==> config.mk <==
export PLATFORM = ihp-sg13g2
export DESIGN_NAME = asym_fifo_ctrl
export DESIGN_NICKNAME = d
export VERILOG_FILES = /design/src/rtl/asym_fifo_pkg.sv /design/src/rtl/asym_fifo_ctrl_ram.sv /design/src/rtl/asym_fifo_ctrl.sv
export SDC_FILE = /design/constraint.sdc
export NUM_CORES = 1
export LEC_CHECK = 0
export BUFFER_PORTS_ARGS = -buffer_cell sg13g2_buf_2
export CAP_MARGIN = 0
export CORE_MARGIN = 20
export CORE_UTILIZATION = 65
export DETAILED_ROUTE_END_ITERATION = 8
export GPL_ROUTABILITY_DRIVEN = 1
export PLACE_DENSITY_LB_ADDON = 0.08
export SLEW_MARGIN = 20
export SYNTH_ARGS = -nofsm -noshare
export SYNTH_HDL_FRONTEND = slang
export SYNTH_HIERARCHICAL = 1
export SYNTH_SLANG_ARGS = --single-unit
==> constraint.sdc <==
create_clock -name clk -period 3.21 [get_ports clk]
set_input_delay 0 -clock clk [delete_from_list [all_inputs] [get_ports clk]]
set_output_delay 0 -clock clk [all_outputs]
set_load 0.01 [all_outputs]
==> src/rtl/asym_fifo_pkg.sv <==
// Shared defaults and width helpers for the asymmetric FIFO controller.
// Latency and backpressure are properties of asym_fifo_ctrl, not of this package.
package asym_fifo_pkg;

    localparam int DEF_W_DATA_W = 32;
    localparam int DEF_R_DATA_W = 8;
    localparam int DEF_ADDR_W   = 6;

    function automatic int bytesOf(input int widthBits);
        return widthBits / 8;
    endfunction

    function automatic int capOf(input int addrW);
        return 1 << addrW;
    endfunction

    // Occupancy needs one bit beyond the address so that "full" is representable.
    function automatic int levelW(input int addrW);
        return addrW + 1;
    endfunction

    function automatic bit isPow2Mult8(input int widthBits);
        int nBytes;
        nBytes = widthBits / 8;
        return (widthBits >= 8) && ((widthBits % 8) == 0) && ((nBytes & (nBytes - 1)) == 0);
    endfunction

endpackage

==> src/rtl/asym_fifo_ctrl_ram.sv <==
// Byte-addressed dual-port RAM with independent port widths; each port accesses
// consecutive bytes from its address, little-endian. Latency 1 cycle; no backpressure.
module my_dp_asym_ram #(
    parameter int A_DATA_W = 32,
    parameter int B_DATA_W = 8,
    parameter int ADDR_W   = 6
) (
    input  logic                clk,
    input  logic                enA,
    input  logic                weA,
    input  logic [ADDR_W-1:0]   addrA,
    input  logic [A_DATA_W-1:0] dinA,
    output logic [A_DATA_W-1:0] doutA,
    input  logic                enB,
    input  logic                weB,
    input  logic [ADDR_W-1:0]   addrB,
    input  logic [B_DATA_W-1:0] dinB,
    output logic [B_DATA_W-1:0] doutB
);

    localparam int A_BYTES = A_DATA_W / 8;
    localparam int B_BYTES = B_DATA_W / 8;
    localparam int DEPTH   = 1 << ADDR_W;

    logic [7:0] mem [DEPTH];

    // Byte lanes wrap modulo DEPTH; reads return the pre-write contents.
    always_ff @(posedge clk) begin
        if (enA) begin
            if (weA) begin
                for (int i = 0; i < A_BYTES; i++) begin
                    mem[addrA + ADDR_W'(i)] <= dinA[8*i +: 8];
                end
            end else begin
                for (int i = 0; i < A_BYTES; i++) begin
                    doutA[8*i +: 8] <= mem[addrA + ADDR_W'(i)];
                end
            end
        end
        if (enB) begin
            if (weB) begin
                for (int i = 0; i < B_BYTES; i++) begin
                    mem[addrB + ADDR_W'(i)] <= dinB[8*i +: 8];
                end
            end else begin
                for (int i = 0; i < B_BYTES; i++) begin
                    doutB[8*i +: 8] <= mem[addrB + ADDR_W'(i)];
                end
            end
        end
    end

endmodule

==> src/rtl/asym_fifo_ctrl.sv <==
// Width-converting FIFO: W_DATA_W writes on RAM port A, R_DATA_W reads on port B.
// Read latency 1 cycle; w_ready/r_ready come straight from level, rejected requests set ovf/unf.
module asym_fifo_ctrl
    import asym_fifo_pkg::*;
#(
    parameter int W_DATA_W = DEF_W_DATA_W,
    parameter int R_DATA_W = DEF_R_DATA_W,
    parameter int ADDR_W   = DEF_ADDR_W
) (
    input  logic                clk,
    input  logic                rst_n,
    input  logic                flush,
    input  logic                w_valid,
    output logic                w_ready,
    input  logic [W_DATA_W-1:0] w_data,
    input  logic                r_req,
    output logic                r_ready,
    output logic                r_valid,
    output logic [R_DATA_W-1:0] r_data,
    output logic [ADDR_W:0]     level,
    output logic                ovf,
    output logic                unf
);

    localparam int W_BYTES = bytesOf(W_DATA_W);
    localparam int R_BYTES = bytesOf(R_DATA_W);
    localparam int CAP     = capOf(ADDR_W);
    localparam int LVL_W   = levelW(ADDR_W);

    localparam logic [LVL_W-1:0]  W_STEP     = LVL_W'(W_BYTES);
    localparam logic [LVL_W-1:0]  R_STEP     = LVL_W'(R_BYTES);
    localparam logic [LVL_W-1:0]  W_ROOM     = LVL_W'(CAP - W_BYTES);
    localparam logic [ADDR_W-1:0] W_PTR_STEP = ADDR_W'(W_BYTES);
    localparam logic [ADDR_W-1:0] R_PTR_STEP = ADDR_W'(R_BYTES);

    if (!isPow2Mult8(W_DATA_W) || !isPow2Mult8(R_DATA_W)) begin : genBadWidth
        $error("asym_fifo_ctrl: W_DATA_W=%0d / R_DATA_W=%0d must be power-of-2 multiples of 8",
               W_DATA_W, R_DATA_W);
    end
    if (CAP < W_BYTES || CAP < R_BYTES) begin : genBadCap
        $error("asym_fifo_ctrl: capacity %0d bytes smaller than one word", CAP);
    end

    logic [ADDR_W-1:0]   wPtr;
    logic [ADDR_W-1:0]   rPtr;
    logic [LVL_W-1:0]    levelNext;
    logic                wFire;
    logic                rFire;
    logic [W_DATA_W-1:0] unusedDoutA;

    assign w_ready = (level <= W_ROOM);
    assign r_ready = (level >= R_STEP);
    assign wFire   = w_valid & w_ready;
    assign rFire   = r_req & r_ready;

    always_comb begin
        levelNext = level;
        if (wFire) levelNext = levelNext + W_STEP;
        if (rFire) levelNext = levelNext - R_STEP;
    end

    // Flush wins over any fire in the same cycle, so it must also gate the RAM enables.
    always_ff @(posedge clk or negedge rst_n) begin
        if (!rst_n) begin
            wPtr    <= '0;
            rPtr    <= '0;
            level   <= '0;
            r_valid <= 1'b0;
            ovf     <= 1'b0;
            unf     <= 1'b0;
        end else if (flush) begin
            wPtr    <= '0;
            rPtr    <= '0;
            level   <= '0;
            r_valid <= 1'b0;
            ovf     <= 1'b0;
            unf     <= 1'b0;
        end else begin
            if (wFire) wPtr <= wPtr + W_PTR_STEP;
            if (rFire) rPtr <= rPtr + R_PTR_STEP;
            level   <= levelNext;
            r_valid <= rFire;
            if (w_valid && !w_ready) ovf <= 1'b1;
            if (r_req && !r_ready)   unf <= 1'b1;
        end
    end

    my_dp_asym_ram #(
        .A_DATA_W(W_DATA_W),
        .B_DATA_W(R_DATA_W),
        .ADDR_W  (ADDR_W)
    ) uRam (
        .clk  (clk),
        .enA  (wFire & ~flush),
        .weA  (1'b1),
        .addrA(wPtr),
        .dinA (w_data),
        .doutA(unusedDoutA),
        .enB  (rFire & ~flush),
        .weB  (1'b0),
        .addrB(rPtr),
        .dinB ('0),
        .doutB(r_data)
    );

endmodule
==> reports/results.ini, run 1 <==
[setup_path]
end_kind = flip-flop
r2r_slack_ns = 0.04
crit_arrival_ns = 3.40
worst_ep_required_time_ns = 3.44
cp-start-kind = flip-flop
critPathMaxFanout = 8
path_class = reg -> reg

[sta]
worst_slack_ns = 0.04053
clock_skew_ns = 0.06672
hold_violations = 0
fin_crit_sh = 0.9874
tightestPinTransition_ns = 2.588
rsz0062_at_grt = false
finalSetupViolations = 0
final.min_clock_period_ns = 3.169
drv_slew = 79
max_clock_freq_mhz = 315.5
maxSlewHeadroom = -0.03222
setup_tns_ns = 0
drv_fanout = 1
hold-worst-slack_ns = 0.05992

[layout]
layout.nets = 6056
final_cells = 6030
diodes = 0
final_common_cell = o21ai_1
drive_gt1_frac = 0.04693
fin_area_mm2 = 0.08262
final_cell_mix = o21ai_1, nand2_1, a21oi_1, buf_1, dfrbpq_1
area_growth_syn_to_layout_pct = -1.204

[clocking]
clock_sinks = 540
clk_path_buf_depth = 3
cts_setup_buffers = 0
clk_latency_ns = 0.43
cts_tree = built
htree_levels = 4
path_clk_slew_ns = 0.02
cts_made_buffers = 85
post_cts_resized = 0
cts_root_buffer = buf_16

[global_route]
antenna_found_initial = 0
grt-ovfl-total = 0
grt_pass1_vias = 46920
grt.total_usage = 0.2689
grt_first_pass_wirelength_um = 454000
grt_max_degree = 56

[power_and_ir_drop]
power.density_mw_per_mm2 = 264.8
power.leakage_nw = 3152
peakVddDrop_mv = 6.723

[outcome]
failed_checks = design-rule violations, max-fanout violations, max-slew violations
status = finished with violations

[detailed_routing]
wl_um = 342700
routedWlPerCell_um = 56.84
num_vias = 53540
drt_first_pass_iters = 9
routed_via_density = 8.879
postRouteAntennaNets = 0
drc = 4
drt_iter0_drc = 9893

[die]
fp.dieH_um = 398.7
die_x_um = 398.7
core_mm2 = 0.1272
taps = 0
initial_core_util = 0.6573
rows = 94
dieArea_mm2 = 0.1590
ios = 57

[placement]
finalWeightedCongestion = 0.8713
dpl_cell_area_mm2 = 0.07803
post-place-cells = 5921
post-place-ws_ns = 0.3747
dp_hpwl_um = 257800
port-buffer-count = 56

[logic_synthesis]
yosysWarnings = 4
syn_inst = 6194
synth_area_mm2 = 0.08363
avgSynthCellArea_um2 = 13.50

[job]
maxCapViolCount = 0

[min_path]
hold_class = in -> reg

state kept, by name (all words and copies together) (netlist names):
signal	count
level	7
uRam/doutB	8
ovf	1
wPtr	4
r_valid	1
rPtr	6
unf	1
uRam/mem	512
critical path, cell delays in order, from the launching register on:
cell and delay (ns):
dfrbpq_1 0.24, and4_2 0.17, a21oi_2 0.08, and2_1 0.24, nand3b_1 0.29, nand2b_1 0.40, buf_1 0.27, o21ai_1 0.52
a21o_1 0.35, a221oi_1 0.18, a21oi_1 0.12, a21oi_1 0.09
area by class of cell:
| cell class | instances | area [um^2] |
|---|---|---|
| Clock buffer | 97 | 4400 |
| Clock inverter | 1 | 10.89 |
| Fill cell | 6850 | 44610 |
| Inverter | 175 | 954.4 |
| Multi-Input combinational cell | 4009 | 41580 |
| Sequential cell | 540 | 26450 |
| Tie cell | 534 | 3876 |
| Timing Repair Buffer | 674 | 5354 |
through the flow:
stage,util,power (mW)
finish,0.6494,21.88
global route,0.6494,22.15
CTS,0.6490,21.40
detailed placement,0.6133,14.82
global placement,0.6133,14.75
floorplan,-,13.49
metal layers:
metal	wire length, um	global-route usage	vias up
Metal1	-	-	20840
Metal4	72720	0.1107	2350
Metal2	103900	0.5106	23490
Metal3	136600	0.4213	6868
Metal5	29570	0.04703	-
final timing paths:
path                                                   to                      start  cells after the start
min in group asynchronous                 ovf$_DFFE_PN0P_                      rst_n                      2
worst max-delay path            uRam/mem[41][2]$_DFFE_PP_         level[4]$_DFF_PN0_                     11
worst min register to register  uRam/mem[14][3]$_DFFE_PP_  uRam/mem[14][3]$_DFFE_PP_                      2
max in group asynchronous             wPtr[5]$_DFFE_PN0P_                      rst_n                      4
worst max register to register  uRam/mem[41][2]$_DFFE_PP_         level[4]$_DFF_PN0_                     11
worst min-delay path            uRam/mem[58][1]$_DFFE_PP_                  w_data[1]                      5
report_power, final:
group,switching (mW),internal (mW)
clock,2.29,4.39
sequential,0.403,10.2
combinational,2.99,1.59
total,5.68,16.2
timing repair:
| action | 4_1_cts | 5_1_grt |
|---|---|---|
| endpoints found under the hold margin | 29 | 3 |
| setup endpoints to repair | 0 | 0 |
| hold buffers | 8 | 3 |
Note: power is estimated with default switching activity, not from simulation.
==> run 2, diff against run 1 <==
--- a/config.mk
+++ b/config.mk
@@ -5,6 +5,7 @@
 export SDC_FILE = /design/constraint.sdc
 export NUM_CORES = 1
 export LEC_CHECK = 0
+export ABC_AREA = 1
 export BUFFER_PORTS_ARGS = -buffer_cell sg13g2_buf_2
 export CAP_MARGIN = 0
 export CORE_MARGIN = 20
==> reports/results.ini, run 2 <==
[setup_path]
cp_cell_sequence = nand2b_2 -> nand2_2 -> nand3_1 -> nor2_1 -> inv_1 -> nor3_1 -> inv_1 -> nor2_1 -> inv_2 -> nor2_1 -> nor2_2 -> buf_1 -> nand2_2 -> nor2b_2 -> buf_1 -> inv_2 -> nand2_1 -> nor2_1 -> a21oi_1
critPathMaxFanout = 8
r2r_slack_ns = 0.20
cp-start-kind = flip-flop
crit_family = simple AND/OR/NAND/NOR gates
reg2reg_from = level[1]$_DFFE_PN0P_
cp_common_cell = nor2_1
worst_ep_required_time_ns = 3.44
end_kind = flip-flop
rr_worst_depth = 19
cp_num_buf_inv = 6
crit_arrival_ns = 3.24
cp_slowest_cell = inv_2
reg2reg_to = uRam/mem[11][2]$_DFFE_PP_
cpPeakStageDelay_ns = 0.32
path_class = reg -> reg

[sta]
fin_crit_sh = 0.9377
tightestPinTransition_ns = 1.630
maxSlewHeadroom = 0.3498
hold_violations = 0
max_clock_freq_mhz = 332.2
rsz0062_at_grt = false
finalSetupViolations = 0
clock_skew_ns = 0.01198
setup_tns_ns = 0
drv_slew = 0
final.min_clock_period_ns = 3.010
hold-worst-slack_ns = 0.1083
drv_fanout = 1

[outcome]
failed_checks = max-fanout violations
status = finished with violations

[detailed_routing]
dr_wl_metal3_um = 138800
metal2_length_um = 105900
drt_first_pass_iters = 8
routed_via_density = 7.637
routedWlPerCell_um = 42.51
dr_wl_metal4_um = 66780
num_vias = 59010
drt_iter0_drc = 8641
wl_um = 328400
postRouteAntennaNets = 0
drc = 0

[power_and_ir_drop]
switching_share = 0.2531
pwr-share-comb = 0.166
power.leakage_nw = 3274
p_clk_frac = 0.317
p_int_mw = 15.78
total_power_mw = 21.14
peakVddDrop_mv = 11.57
power_switching_mw = 5.350
power.density_mw_per_mm2 = 236.1
power.share.sequential = 0.517

[die]
die_x_um = 411
rows = 97
taps = 0
initial_core_util = 0.6585
dieArea_mm2 = 0.1689
core_mm2 = 0.1359
fp.dieH_um = 411
ios = 57

[layout]
reg.largest.list = uRam/mem x512, uRam/doutB x8, level x7
area_growth_syn_to_layout_pct = 0.06688
diodes = 0
final_common_cell = nand2_1
final_cell_mix = nand2_1, a21oi_1, nor2_1, a22oi_1, o21ai_1
layout.nets = 7752
largest-register = uRam/mem
fill_cells = 7512
largest_reg_flops = 512
drive_gt1_frac = 0.06187

[clocking]
cts_root_buffer = buf_16
cts_tree = built
cts_made_buffers = 85
path_clk_slew_ns = 0.03
htree_levels = 4
clock_sinks = 540
clk_latency_ns = 0.36
cts_setup_buffers = 0
clk_path_buf_depth = 3

[global_route]
grt_first_pass_wirelength_um = 449500
grt_pass1_vias = 51660
grt.total_usage = 0.2411
antenna_found_initial = 0
grt_max_degree = 49
grt-ovfl-total = 0

[min_path]
whs_path_depth = 7
hp-start = w_data[29]
hold_class = in -> reg
worstHoldEndpoint = uRam/mem[19][5]$_DFFE_PP_

[placement]
dp_hpwl_um = 240200
finalWeightedCongestion = 0.6721
port-buffer-count = 56

[logic_synthesis]
syn_inst = 7676
avgSynthCellArea_um2 = 11.66
synth_area_mm2 = 0.08947
yosysWarnings = 4

[job]
maxCapViolCount = 0

## run 2: changes by cell type in the layout (fill, tap and decap cells not counted), sizes merged, moves of 140 or more
cell,previous run,this run
a21oi,587,829
a221oi,420,16
a22oi,394,598
inv,176,381
mux2,237,0
nand2,612,2094
nand3,71,508
nor2,560,700
## run 2: power by group through the flow
stage / combinational [mW] / sequential [mW] / clock (mW)
floorplan: 2.17 / 10.7 / 0
global placement: 3.13 / 10.9 / 0
detailed placement: 3.17 / 11.0 / 0
CTS: 3.20 / 10.9 / 6.63
global route: 3.64 / 11.0 / 6.88
finish: 3.50 / 10.9 / 6.70
## run 2: worst max-delay path by stage
stage,cells past startpoint,start,end
2_1_floorplan,17,level[1]$_DFFE_PN0P_,uRam/mem[55][5]$_DFFE_PP_
3_3_place_gp,19,level[1]$_DFFE_PN0P_,uRam/mem[41][0]$_DFFE_PP_
3_5_place_dp,19,level[1]$_DFFE_PN0P_,uRam/mem[41][3]$_DFFE_PP_
4_1_cts,19,level[1]$_DFFE_PN0P_,uRam/mem[41][3]$_DFFE_PP_
5_1_grt,19,level[1]$_DFFE_PN0P_,uRam/mem[11][2]$_DFFE_PP_
6_report,19,level[1]$_DFFE_PN0P_,uRam/mem[11][2]$_DFFE_PP_
## run 2: cell type report
type	count	area (um^2)	share of cell area
tie	533	3868	0.04321
multi-input combinational	5567	47630	0.5320
sequential	540	26450	0.2955
inverter	380	2464	0.02752
timing repair buffer	608	4699	0.05249
clock inverter	1	10.89	0.0001216
clock buffer	97	4400	0.04915
## run 2: per-stage QoR
| stage | util | instances | setup slack [ns] | cell area (um^2) |
|---|---|---|---|---|
| global route | 0.6589 | 7726 | 0.002923 | 89530 |
| global placement | 0.6251 | 7617 | 0.3916 | 84930 |
| detailed placement | 0.6251 | 7617 | 0.3041 | 84930 |
| floorplan | - | 8206 | 1.366 | 93310 |
| finish | 0.6589 | 7726 | 0.2000 | 89530 |
| CTS | 0.6589 | 7726 | 0.2464 | 89520 |
## run 2: worst reg2reg max path: cells and delay by family, from the launching register on
| kind | cells | stage delay, ns |
|---|---|---|
| and+or+nand+nor | 12 | 1.69 |
| AOI/OAI and AO/OA | 1 | 0.04 |
| DFF | 1 | 0.19 |
| buffers and inverters | 6 | 0.96 |
## run 2: what timing repair did
action,in CTS,in global routing
gates resized for setup,0,1
setup endpoints to repair,0,8
hold endpoints to repair,31,0
hold buffers,11,0
## run 2: routing by layer
metal | global-route usage | vias to the layer above | share of wire
Metal3 | 0.3849 | 6745 | 0.42
Metal2 | 0.4854 | 26020 | 0.32
Metal5 | 0.02561 | - | 0.052
Metal1 | - | 25120 | -
Metal4 | 0.08275 | 1132 | 0.20
